## config.mk

```make
export PLATFORM = ihp-sg13g2
export DESIGN_NAME = hex_display_scanner
export DESIGN_NICKNAME = d
export VERILOG_FILES = /design/src/rtl/hex_display_scanner.sv
export SDC_FILE = /design/constraint.sdc
export NUM_CORES = 1
export LEC_CHECK = 0
export BUFFER_PORTS_ARGS = -buffer_cell sg13g2_buf_1
export CAP_MARGIN = 20
export CELL_PAD_IN_SITES_DETAIL_PLACEMENT = 1
export CELL_PAD_IN_SITES_GLOBAL_PLACEMENT = 1
export CORE_ASPECT_RATIO = 0.75
export CORE_UTILIZATION = 38
export DETAILED_ROUTE_END_ITERATION = 12
export GPL_TIMING_DRIVEN = 0
export HOLD_SLACK_MARGIN = 0.06
export PLACE_DENSITY_LB_ADDON = 0.1
export SKIP_CTS_REPAIR_TIMING = 1
export SYNTH_ARGS = -nofsm -noshare
export SYNTH_HDL_FRONTEND = slang
export SYNTH_SLANG_ARGS = --single-unit
export TNS_END_PERCENT = 50
```

## constraint.sdc

```tcl
create_clock -name clk -period 2.6 [get_ports clk]
set_clock_uncertainty 0.15 [all_clocks]
set_input_delay 0.52 -clock clk [delete_from_list [all_inputs] [get_ports clk]]
set_output_delay 0.52 -clock clk [all_outputs]
set_load 0.02 [all_outputs]
```

## src/rtl/hex_display_scanner.sv

```systemverilog
// hex_display_scanner: time-multiplexes an N-digit hex value onto a single
// 7-segment decoder input, one digit slot at a time, with per-slot dead time
// and optional leading-zero blanking. The shown value only changes at frame
// boundaries, so a frame never mixes digits from two different values.
//
// Ports:
//   clk        system clock, rising edge
//   rst        synchronous active-high reset
//   data_in    4*NUM_DIGITS hex value, digit 0 in the low nibble
//   load       capture data_in into the shadow register at this edge
//   lzb_en     blank leading zero digits (digit 0 is never blanked)
//   nibble     nibble of the current digit, to the decoder input
//   digit_en   one-hot active-high digit enable, all zero = dark
//   digit_idx  index of the current slot's digit
//   frame_tick one-cycle pulse at the start of each frame
module hex_display_scanner #(
  parameter int unsigned NUM_DIGITS  = 4,
  parameter int unsigned REFRESH_DIV = 50000,
  parameter int unsigned DEAD_CYCLES = 2
) (
  input  logic                    clk,
  input  logic                    rst,
  input  logic [4*NUM_DIGITS-1:0] data_in,
  input  logic                    load,
  input  logic                    lzb_en,
  output logic [3:0]              nibble,
  output logic [NUM_DIGITS-1:0]   digit_en,
  output logic [2:0]              digit_idx,
  output logic                    frame_tick
);

  localparam int unsigned DW = 4 * NUM_DIGITS;
  localparam int unsigned SW = $clog2(REFRESH_DIV);

  logic [DW-1:0]         shadow, shadow_nxt;
  logic [DW-1:0]         disp, disp_nxt;
  logic [SW-1:0]         slot_cnt, slot_nxt;
  logic [2:0]            idx_nxt;
  logic                  started;
  logic                  frame_nxt;
  logic [3:0]            nib_nxt;
  logic [NUM_DIGITS-1:0] en_nxt;
  logic [NUM_DIGITS-1:0] blank;
  logic                  upper_zero;

  // Next-state and next-output computation; outputs are registered from the
  // next-state values so they line up with the internal counters each cycle.
  always_comb begin
    slot_nxt   = slot_cnt;
    idx_nxt    = digit_idx;
    shadow_nxt = shadow;
    disp_nxt   = disp;
    nib_nxt    = 4'h0;
    en_nxt     = '0;
    blank      = '0;
    upper_zero = 1'b1;

    // The first edge after reset presents t=0 rather than advancing past it.
    if (!started) begin
      slot_nxt = '0;
      idx_nxt  = 3'd0;
    end else if (slot_cnt == SW'(REFRESH_DIV - 1)) begin
      slot_nxt = '0;
      idx_nxt  = (digit_idx == 3'(NUM_DIGITS - 1)) ? 3'd0 : digit_idx + 3'd1;
    end else begin
      slot_nxt = slot_cnt + SW'(1);
    end

    frame_nxt = (slot_nxt == '0) && (idx_nxt == 3'd0);

    if (load) shadow_nxt = data_in;

    // Commit at the frame boundary; a coincident load bypasses the shadow.
    if (frame_nxt) disp_nxt = load ? data_in : shadow;

    for (int i = 0; i < int'(NUM_DIGITS); i++) begin
      if (idx_nxt == 3'(i)) nib_nxt = disp_nxt[4*i +: 4];
    end

    // Walk from the top digit down; a digit is blanked while everything at
    // and above it is zero.
    for (int i = int'(NUM_DIGITS) - 1; i >= 0; i--) begin
      upper_zero = upper_zero && (disp_nxt[4*i +: 4] == 4'h0);
      blank[i]   = lzb_en && upper_zero && (i != 0);
    end

    for (int i = 0; i < int'(NUM_DIGITS); i++) begin
      en_nxt[i] = (idx_nxt == 3'(i)) &&
                  (int'(slot_nxt) >= int'(DEAD_CYCLES)) &&
                  !blank[i];
    end
  end

  // State and output registers.
  always_ff @(posedge clk) begin
    if (rst) begin
      shadow     <= '0;
      disp       <= '0;
      slot_cnt   <= '0;
      digit_idx  <= 3'd0;
      started    <= 1'b0;
      nibble     <= 4'h0;
      digit_en   <= '0;
      frame_tick <= 1'b0;
    end else begin
      shadow     <= shadow_nxt;
      disp       <= disp_nxt;
      slot_cnt   <= slot_nxt;
      digit_idx  <= idx_nxt;
      started    <= 1'b1;
      nibble     <= nib_nxt;
      digit_en   <= en_nxt;
      frame_tick <= frame_nxt;
    end
  end

endmodule

```

# [After elaboration in Yosys (flattened, before gate mapping)]
# Index checks and enable logic that the tools add are counted.
[totals] reg_bits=61 output_inout_bits=12 word_cells=49
[classes] add_sub_neg=2 n_lt_le_gt_ge=1 n_eq_ne=5 n_mux=12 reduce_logical=21
[ops] operator="$mux W16" n=4
[ops] operator="$add A16 B1 Y16 const B" n=1
[ops] operator="$eq A16 B16 Y1 const B" n=1
[ops] operator="$ge A16 B2 Y1 const B" n=1
[ops] operator="$logic_not A16 Y1" n=1
[ops] operator="$mux W4" n=4
[ops] operator="$logic_and A1 B1 Y1" n=13
[ops] operator="$logic_not A4 Y1" n=3
[ops] operator="$eq A3 B2 Y1 const B" n=3
[ops] operator="$mux W3" n=3
[ops] operator="$add A3 B1 Y3 const B" n=1
[ops] operator="$eq A3 B1 Y1 const B" n=1
[ops] operator="$logic_not A1 Y1" n=3
[ops] operator="$logic_not A3 Y1" n=1
[ops] operator="$mux W1" n=1

# [Depth between registers and ports, before layout]
# Gate-level depths: netlist (run 1).
[depth] depth_word=13 depth_mapped=11

# [Worst setup path before layout (run 1)]
# OpenSTA, ideal clock, no wires.
[synth_path] path_kind="register to register" from="reg slot_cnt[0]" to="reg digit_en[3]" setup_time_ns=0.119 arrival_time_ns=1.576 t_required_ns=2.331 slack_ns=0.756 stages_incl_launch_ff=11 n_path_buf=2 cell_sequence="dfrbpq_1 -> nand4_1 -> buf_4 -> nor4_2 -> mux2_1 -> a221oi_1 -> a21o_1 -> buf_8 -> mux2_1 -> nand2_1 -> and3_1"
[synth_between] elab_chain_len=10 word_cells_on_any_way=17 cone_classes="add/sub (1); order compare (1); eq/ne (2); mux (5); reduce/logical (8)"
[synth_lines] item="start: declaration" line_no="37" rtl="logic [SW-1:0] slot_cnt, slot_nxt;"
[synth_lines] item="start signal: assignment" line_no="108" rtl="slot_cnt <= slot_nxt;"
[synth_lines] item="parallel branches: the longest is 9 deep, another holds $add A16 B1 Y16"
[synth_lines] item="$logic_and A1 B1 Y1 (*)" line_no="89" rtl="(int'(slot_nxt) >= int'(DEAD_CYCLES)) &&"
[synth_lines] item="end signal: assignment" line_no="112" rtl="digit_en <= en_nxt;"
[synth_lines] item="end: declaration" line_no="27" rtl="output logic [NUM_DIGITS-1:0] digit_en,"
# Mark *: on every way between the ends.
# A chain may end at the register's enable or synchronous reset.

# [Final worst setup path (run 1)]
[layout_path] from="reg slot_cnt[0]" to="reg digit_en[2]"
[layout_between] elab_chain_len=11 word_cells_on_any_way=19 cone_classes="add/sub (1); order compare (1); eq/ne (2); mux (5); reduce/logical (10)"
[layout_lines] item="$add A16 B1 Y16 / $eq A16 B16 Y1 (equally long branches)" line_no="66, 62"
[layout_lines] item="$mux W16 / $mux W3 (equally long branches)" line_no="62" rtl="end else if (slot_cnt == SW'(REFRESH_DIV - 1)) begin"
[layout_lines] item="$mux W16 / $mux W3 (equally long branches)" line_no="59" rtl="if (!started) begin"
[layout_lines] item="$logic_not A16 Y1 / $logic_not A3 Y1 (equally long branches)" line_no="69" rtl="frame_nxt = (slot_nxt == '0) && (idx_nxt == 3'd0);"
[layout_lines] item="$logic_and A1 B1 Y1" line_no="69"
[layout_lines] item="$mux W16" line_no="74" rtl="if (frame_nxt) disp_nxt = load ? data_in : shadow;"
[layout_lines] item="$logic_not A4 Y1" line_no="83" rtl="upper_zero = upper_zero && (disp_nxt[4*i +: 4] == 4'h0);"
[layout_lines] item="$logic_and A1 B1 Y1" line_no="83"
[layout_lines] item="$logic_and A1 B1 Y1" line_no="84" rtl="blank[i] = lzb_en && upper_zero && (i != 0);"
[layout_lines] item="$logic_not A1 Y1" line_no="90" rtl="!blank[i];"
[layout_lines] item="$logic_and A1 B1 Y1 (*)" line_no="89"
# Every way passes the cells marked *; elsewhere a longest branch is shown, timed or not.

==> flow_summary.ini, run 1 <==
[synth]
synth_xor_area_share_pct = 4.11
synth_top_cells_by_count = 61 x dfrbpq_1, 41 x nor2_1, 24 x and2_1
yosys.area_share.simple_pct = 26.8
yosysTopAreaCellShare_pct = 52.9
synth_comb_area_leader = simple AND/OR/NAND/NOR gates
syn-cell-area_mm2 = 0.00565
ys_ff_latch = 61
synth_area_leader_cell = dfrbpq_1
synth_most_common_cell = dfrbpq_1
yosysSeqAreaShare_pct = 52.9
synth_ff_type = dfrbpq_1
ys_warn_count = 1
syn_area_per_cell_um2 = 18.2
muxShareOfSynthArea_pct = 7.10
synth.distinct_cells = 35
synth_compound_area_share_pct = 5.26
synthCells = 310
synthTopCellsByArea = dfrbpq_1 53%, mux2_1 6.7%, nor2_1 5.3%, and2_1 3.9%, nand2_1 2.4%

[timing]
max_slew_margin_pct = 89.1
max_freq_mhz = 420
final.min_clock_period_ns = 2.38
hold_viol_final = 0
worst_slack_ns = 0.219
slew_violations = 0
drv_fanout = 1
setup_viol = 0
worst_pin_slew_ns = 0.274
fin_worst_hold_slack_ns = 0.186
timing.final.crit_share_pct = 91.6

[pwr]
power.density_mw_per_mm2 = 378
power.total_w = 0.00272
cellLeakagePower_nw = 446
ir_worst_vdd_uv = 2700

[critical_path]
worstPathMaxFanout = 8
end_kind = flip-flop
worst-setup-path-type = flip-flop to flip-flop
crit_path_start_kind = flip-flop
required_ns = 2.59
arrival_ns = 2.38
cp_slowest_stage_delay_ns = 0.25
crit_slowest_cell = dfrbpq_1
path_cells = nand4_1, buf_4, buf_1, nor4_2, mux2_1, a221oi_1, a21o_1, buf_8, buf_4, buf_8, buf_2, nor2_1, nor4_2

[cells_and_area]
nFillCells = 947
syn2layout_area_growth_pct = 27.3
fin_area_mm2 = 0.00719
diodes = 0
postLayoutCoreUtil_pct = 50.3
drive_above_1_share_pct = 8.99
nNetsFinal = 453

[die]
n_tap_cell = 0
start_util_pct = 39.5
fp.dieArea_mm2 = 0.0247
fp.coreArea_mm2 = 0.0143
die_w_um = 176
dieHeight_um = 141
ioPinCount = 32
num_rows = 27

[routing]
drt_wl_total_um = 10400
routed_via_density = 5.42
drtIter0Drc = 83
drc = 0
ant_nets = 0
wl_metal3_um = 5470
wl_metal2_um = 4890
avgRoutedWirePerCell_um = 23.9
wl_metal4_um = 23
vias = 2353
firstDrtPassIters = 4

[outcome]
status = finished with violations
violations = fanout limit

[global_routing]
overflow = 0
track_usage_pct = 6.16
grt_max_degree = 17
grt_pass1_wl_um = 16900
antenna_found_initial = 0
grt_pass1_vias = 2720

[worst_hold_path]
hold_path.class = flip-flop to flip-flop

[flow_run]
cap_violations = 0

[clock_network]
clk_latency_ns = 0.29
clock-sinks = 61
htree_levels = 4
cts_tree = done
cts_buffer_depth = 2
cts_buffers = 17
clk_pin_slew_ns = 0.03
cts_root_buf = buf_8

[place]
dp_hpwl_um = 8230
io_buffers = 30
place_area_mm2 = 0.00639
place_congestion = 0.486
preCtsSetupSlack_ns = -0.160
[routing by layer]
layer	share of wire [%]	GRT usage, %
Metal5	0	0
Metal4	0.22	0
Metal3	53	11.4
Metal2	47	13.3
[critical path, delay by kind of cell, from the launching register on]
| family | cells | cell delay, ns |
|---|---|---|
| AOI/OAI and AO/OA | 2 | 0.35 |
| buffers and inverters | 6 | 0.69 |
| and+or+nand+nor | 4 | 0.58 |
| DFF | 1 | 0.25 |
| muxes | 1 | 0.23 |
[where the power goes]
part / switching (W) / internal [W] / total, W
Clock: 0.000346 / 0.000922 / 0.00127
Sequential: 0.0000135 / 0.00131 / 0.00133
Combinational: 0.0000658 / 0.0000590 / 0.000125
Total: 0.000425 / 0.00229 / 0.00272
[flip-flops by register name (all words and copies together), names as in the netlist]
name	flops
digit_idx	3
disp	16
slot_cnt	16
started	1
nibble	4
digit_en	4
frame_tick	1
shadow	16
[kinds of logic after synthesis]
logic type / Yosys count
multiplexers: 22
flip-flops: 61
AND/OR/NAND/NOR: 165
buffers and inverters: 16
XOR/XNOR: 16
other: 1
AO/OA/AOI/OAI: 29
[layout by cell type (no fill, tap or decap), drive strengths merged]
cell    synthesis  final
or4             3      3
nand3          10     10
xor2            8      8
o21ai           9      9
nor3           17     17
nor2           41     41
a221oi          2      2
nand4           3      3
or3             3      3
and2           24     24
tiehi           1     61
a21oi           9      9
a21o            4      4
nand3b          2      2
dfrbpq         61     61
a22oi           5      5
nor2b          15     15
nand2b          6      6
buf            13     74
nor4           12     12
xnor2           8      8
nand2          20     20
and3            3      3
and4            2      2
or2             4      4
mux2           22     22
inv             3      6
[area by class of cell]
| cell class | count | area, um2 | area share, % |
|---|---|---|---|
| flip-flops and latches | 61 | 2990 | 41.6 |
| multi-input cells | 232 | 2450 | 34.1 |
| clock buffers | 17 | 749 | 10.4 |
| tie cells | 61 | 443 | 6.16 |
| repair buffers | 44 | 332 | 4.62 |
| plain buffers | 13 | 191 | 2.65 |
| clock inverters | 3 | 16.3 | 0.227 |
| inverters | 3 | 16.3 | 0.227 |
[worst paths after layout]
kind / start / to / slack [ns] / cells after the start
worst max-delay path: slot_cnt[0]$_SDFF_PP0_ / digit_en[2]$_SDFF_PP0_ / 0.22 / 13
worst min-delay path: disp[5]$_SDFF_PP0_ / disp[5]$_SDFF_PP0_ / 0.19 / 2
worst max register to register: slot_cnt[0]$_SDFF_PP0_ / digit_en[2]$_SDFF_PP0_ / 0.22 / 13
worst min register to register: disp[5]$_SDFF_PP0_ / disp[5]$_SDFF_PP0_ / 0.19 / 2
[through the flow]
stage | instances | TNS (ns)
5_1_grt | 434 | -0.00922
3_3_place_gp | 400 | 0
6_report | 434 | 0
3_5_place_dp | 412 | -1.20
4_1_cts | 432 | -1.43
2_1_floorplan | 370 | 0
Power figures use the tool's default switching activity.
==> inputs of run 2 (changes only) <==
--- a/config.mk
+++ b/config.mk
@@ -10,6 +10,7 @@
 export CELL_PAD_IN_SITES_DETAIL_PLACEMENT = 1
 export CELL_PAD_IN_SITES_GLOBAL_PLACEMENT = 1
 export CORE_ASPECT_RATIO = 0.75
+export CORE_MARGIN = 20
 export CORE_UTILIZATION = 38
 export DETAILED_ROUTE_END_ITERATION = 12
 export GPL_TIMING_DRIVEN = 0
==> constraint.sdc (replaced) <==
create_clock -name clk -period 2.3 [get_ports clk]
set_clock_uncertainty 0.15 [all_clocks]
set_input_delay 0.46 -clock clk [delete_from_list [all_inputs] [get_ports clk]]
set_output_delay 0.46 -clock clk [all_outputs]
set_load 0.02 [all_outputs]
==> run 2 against run 1 <==
Compared with the run above: the run still ends with fanout limit unresolved; global-route usage decreased by 0.15 points; cell area increased by 0.98%; worst hold slack worse by 0.029 ns; critical path depth stayed put; total power is 13% higher; largest power group unchanged; sequential share of layout area is 0.33 points lower; count of clock-buffer cells in the layout did not move; cell count increased by 1.2%.
==> flow_summary.ini, run 2 (synthesized netlist as in run 1, its figures left out) <==
[outcome]
status = finished with violations
violations = fanout limit

[cells_and_area]
final_common_cell = tiehi
layout_common_cells = 61 x tiehi, 58 x dfrbpq_1, 49 x buf_1, 41 x nor2_1, 24 x and2_1
diodes = 0
syn2layout_area_growth_pct = 28.5
reg_top3 = disp x16, shadow x16, slot_cnt x16
postLayoutCoreUtil_pct = 50.6
drive_above_1_share_pct = 10.0
nNetsFinal = 458

[place]
io_buffers = 30
dp_hpwl_um = 8580
place_congestion = 0.512

[die]
dieHeight_um = 146
num_rows = 27
fp.dieArea_mm2 = 0.0263
die_w_um = 181
fp.coreArea_mm2 = 0.0144
ioPinCount = 32
start_util_pct = 39.4
n_tap_cell = 0

[routing]
drc = 0
vias = 2434
drt_wl_total_um = 11000
ant_nets = 0
routed_via_density = 5.54
drtIter0Drc = 96
firstDrtPassIters = 4
avgRoutedWirePerCell_um = 25.0

[timing]
drv_fanout = 1
max_freq_mhz = 453
hold_viol_final = 0
max_slew_margin_pct = 89.8
worst_pin_slew_ns = 0.257
timing.final.crit_share_pct = 96.0
fin_setup_tns_ns = 0
slew_violations = 0
final.min_clock_period_ns = 2.21
setup_viol = 0

[clock_network]
htree_levels = 4
cts_buffers = 17
cts_buffer_depth = 2
cts_tree = done
clk_latency_ns = 0.29
clock-sinks = 61
cts_root_buf = buf_8
clk_pin_slew_ns = 0.03

[critical_path]
arrival_ns = 2.20
worst-setup-path-type = flip-flop to flip-flop
required_ns = 2.29
end_kind = flip-flop
crit_path_start_kind = flip-flop
worstPathMaxFanout = 8
reg2reg_depth = 13

[pwr]
p_sw_w = 0.000484
power.total_w = 0.00308
power.density_mw_per_mm2 = 424
clkPwrFrac_pct = 46.6
p_sw_share_pct = 15.7
cellLeakagePower_nw = 449
ir_worst_vdd_uv = 16000
sequentialPowerShare_pct = 48.7
intPower_w = 0.00259
p_comb_share_pct = 4.7

[worst_hold_path]
hold_path.class = flip-flop to flip-flop
holdPathStages = 1

[flow_run]
cap_violations = 0

[global_routing]
antenna_found_initial = 0
grt_max_degree = 17
overflow = 0
grt_pass1_vias = 2777
grt_pass1_wl_um = 17900
track_usage_pct = 6.00
## run 2: cell count changes in the layout (fill, tap and decap cells not counted)
cell	before	now
buf_1	46	49
dfrbpq_1	61	58
dfrbpq_2	0	3
buf_4	3	5
buf_2	3	2
buf_8	6	7
## run 2: worst max-delay path, stage by stage (launching register included)
cell and delay, ns:
dfrbpq_2 0.22, nand4_1 0.14, buf_4 0.11, buf_4 0.10, nor4_2 0.19, mux2_1 0.21
a221oi_1 0.23, a21o_1 0.19, buf_8 0.09, buf_8 0.09, buf_8 0.07, buf_4 0.10
nor2_1 0.06, nor4_2 0.12
## run 2: power by group through the flow
stage,Sequential [W],Combinational (W),Clock (W)
after global placement,0.00151,0.000134,0
after floorplan,0.00151,0.0000972,0
after detailed placement,0.00151,0.000141,0
after global routing,0.00150,0.000161,0.00150
final,0.00150,0.000144,0.00144
after CTS,0.00150,0.000142,0.00146
## run 2: metal layers
layer   GRT usage, %  wire, um  share of wire, %  vias up
Metal1             -         -                 -     1313
Metal2          12.7      5200                47     1113
Metal3          11.3      5760                52        8
Metal4             0        39              0.35        0
Metal5             0         0                 0        -
## run 2: area by class of cell
| cell class | count | area [um2] |
|---|---|---|
| plain buffers | 13 | 191 |
| clock buffers | 17 | 749 |
| clock inverters | 3 | 16.3 |
| fillers | 954 | 7090 |
| inverters | 3 | 16.3 |
| multi-input cells | 232 | 2450 |
| flip-flops and latches | 61 | 2990 |
| tie cells | 61 | 443 |
| repair buffers | 49 | 397 |
## run 2: stage by stage
stage	worst slack (ns)	hold slack, ns	instances	instance area, um2
final	0.0913	0.157	439	7260
after floorplan	0.456	0.141	370	6090
after CTS	-0.504	0.182	432	7160
after global placement	0.125	0.174	400	6300
after global routing	-0.0378	0.177	439	7260
after detailed placement	-0.493	0.176	412	6390
## run 2: worst paths after layout
path,to,slack (ns),startpoint
hold / removal,slot_cnt[0]$_SDFF_PP0_,0.16,slot_cnt[0]$_SDFF_PP0_
setup / recovery,digit_en[2]$_SDFF_PP0_,0.09,slot_cnt[0]$_SDFF_PP0_
hold reg to reg,slot_cnt[0]$_SDFF_PP0_,0.16,slot_cnt[0]$_SDFF_PP0_
setup reg to reg,digit_en[2]$_SDFF_PP0_,0.09,slot_cnt[0]$_SDFF_PP0_
==> inputs of run 3 (changes only) <==
--- a/config.mk
+++ b/config.mk
@@ -12,6 +12,7 @@
 export CORE_ASPECT_RATIO = 0.75
 export CORE_MARGIN = 20
 export CORE_UTILIZATION = 38
+export CTS_BUF_LIST = sg13g2_buf_16
 export DETAILED_ROUTE_END_ITERATION = 12
 export GPL_TIMING_DRIVEN = 0
 export HOLD_SLACK_MARGIN = 0.06
==> run 3 against run 2 <==
Compared with the run above: the flow still finishes with violations (fanout limit); cell area rose by 0.37%; clock power barely moved; die area did not move; flip-flop and latch count did not move; cell count did not move; combinational power barely moved; register-to-register slack barely moved; non-clock buffer count did not move; fmax rose by 0.42%; largest cell class unchanged; global-route usage barely moved; critical endpoint unchanged.
==> flow_summary.ini, run 3 (synthesized netlist as in run 1, its figures left out) <==
[timing]
max_freq_mhz = 455
max_slew_margin_pct = 89.5
drv_fanout = 1
timing.final.crit_share_pct = 95.6
final.min_clock_period_ns = 2.20
worst_pin_slew_ns = 0.262
hold_viol_final = 0
slew_violations = 0
worst_slack_ns = 0.100
fin_worst_hold_slack_ns = 0.156
setup_viol = 0

[critical_path]
required_ns = 2.21
worst-setup-path-type = flip-flop to flip-flop
end_kind = flip-flop
path_cells = nand4_1, buf_4, buf_4, nor4_2, mux2_1, a221oi_1, a21o_1, buf_8, buf_8, buf_8, buf_4, nor2_1, nor4_2
crit_slowest_cell = a221oi_1
worstPathMaxFanout = 8
crit_path_start_kind = flip-flop
arrival_ns = 2.11
cp_slowest_stage_delay_ns = 0.23

[pwr]
sequentialPowerShare_pct = 48.3
power.density_mw_per_mm2 = 426
p_sw_w = 0.000482
ir_worst_vdd_uv = 14100
intPower_w = 0.00262
p_sw_share_pct = 15.5
clkPwrFrac_pct = 47.0
p_comb_share_pct = 4.7
cellLeakagePower_nw = 448

[routing]
routed_via_density = 5.54
vias = 2432
drc = 0
firstDrtPassIters = 4
drtIter0Drc = 89
drt_wl_total_um = 10900
avgRoutedWirePerCell_um = 24.9
ant_nets = 0

[place]
dp_hpwl_um = 8580
place_congestion = 0.512
place_area_mm2 = 0.00639
io_buffers = 30
numPlacedInstances = 412
preCtsSetupSlack_ns = -0.493

[outcome]
violations = fanout limit
status = finished with violations

[die]
fp.dieArea_mm2 = 0.0263
dieHeight_um = 146
n_tap_cell = 0
fp.coreArea_mm2 = 0.0144
die_w_um = 181
start_util_pct = 39.4
ioPinCount = 32
num_rows = 27

[cells_and_area]
diodes = 0
layout.cells.non_filler = 439
drive_above_1_share_pct = 10.0
reg_top3 = disp x16, shadow x16, slot_cnt x16
syn2layout_area_growth_pct = 29.0
layout_common_cells = 61 x tiehi, 58 x dfrbpq_1, 49 x buf_1, 41 x nor2_1, 24 x and2_1
fin_area_mm2 = 0.00729
nNetsFinal = 458
final_common_cell = tiehi

[clock_network]
cts_root_buf = buf_16
clk_pin_slew_ns = 0.02
cts_tree = done
cts_buffers = 17
clock-sinks = 61
clk_latency_ns = 0.21
cts_buffer_depth = 2
htree_levels = 4

[global_routing]
grt_pass1_wl_um = 17900
grt_pass1_vias = 2785
track_usage_pct = 5.98
antenna_found_initial = 0
overflow = 0
grt_max_degree = 17

[flow_run]
cap_violations = 0

[worst_hold_path]
hold_path.class = flip-flop to flip-flop
[run 3: cell count changes in the layout (fill, tap and decap cells not counted)]
| cell | delta |
|---|---|
| buf_16 | +1 |
| buf_2 | -1 |
| buf_4 | +1 |
| buf_8 | -1 |
[run 3: power by group through the flow]
stage / Combinational [W] / Sequential [W] / Clock (W)
global route: 0.000162 / 0.00150 / 0.00152
finish: 0.000145 / 0.00150 / 0.00146
floorplan: 0.0000972 / 0.00151 / 0
detailed placement: 0.000141 / 0.00151 / 0
CTS: 0.000143 / 0.00150 / 0.00148
global placement: 0.000134 / 0.00151 / 0
[run 3: area by class of cell]
type / instances / area, um2
timing repair buffer: 49 / 403
buffer: 13 / 191
multi-input combinational: 232 / 2450
fill: 951 / 7070
clock inverter: 3 / 16.3
inverter: 3 / 16.3
sequential: 61 / 2990
tie: 61 / 443
clock buffer: 17 / 771
[run 3: worst paths after layout]
path                                        startpoint                      to  slack [ns]  cells past startpoint
worst max-delay path            slot_cnt[0]$_SDFF_PP0_  digit_en[2]$_SDFF_PP0_        0.10                     13
worst min-delay path            slot_cnt[0]$_SDFF_PP0_  slot_cnt[0]$_SDFF_PP0_        0.16                      1
worst max register to register  slot_cnt[0]$_SDFF_PP0_  digit_en[2]$_SDFF_PP0_        0.10                     13
worst min register to register  slot_cnt[0]$_SDFF_PP0_  slot_cnt[0]$_SDFF_PP0_        0.16                      1
[run 3: per-layer routing]
layer / track usage (%) / part of all wire (%) / wire (um) / vias up
Metal4: 0 / 0.30 / 33 / 0
Metal3: 11.3 / 53 / 5760 / 8
Metal2: 12.6 / 47 / 5140 / 1112
Metal5: 0 / 0 / 0 / -
Metal1: - / - / - / 1312
[run 3: worst max-delay path: cells and delay by family (launching register included)]
family	cells	cell delay, ns
compound gates	2	0.42
simple gates	4	0.50
flops	1	0.22
mux	1	0.21
buf+inv	6	0.57
[run 3: metrics by stage]
step	utilization, %	setup TNS [ns]	power [W]
floorplan	-	0	0.00161
global placement	43.9	0	0.00164
detailed placement	44.5	-7.12	0.00165
CTS	50.0	-7.51	0.00312
global route	50.8	-0.0988	0.00318
finish	50.8	0	0.00310
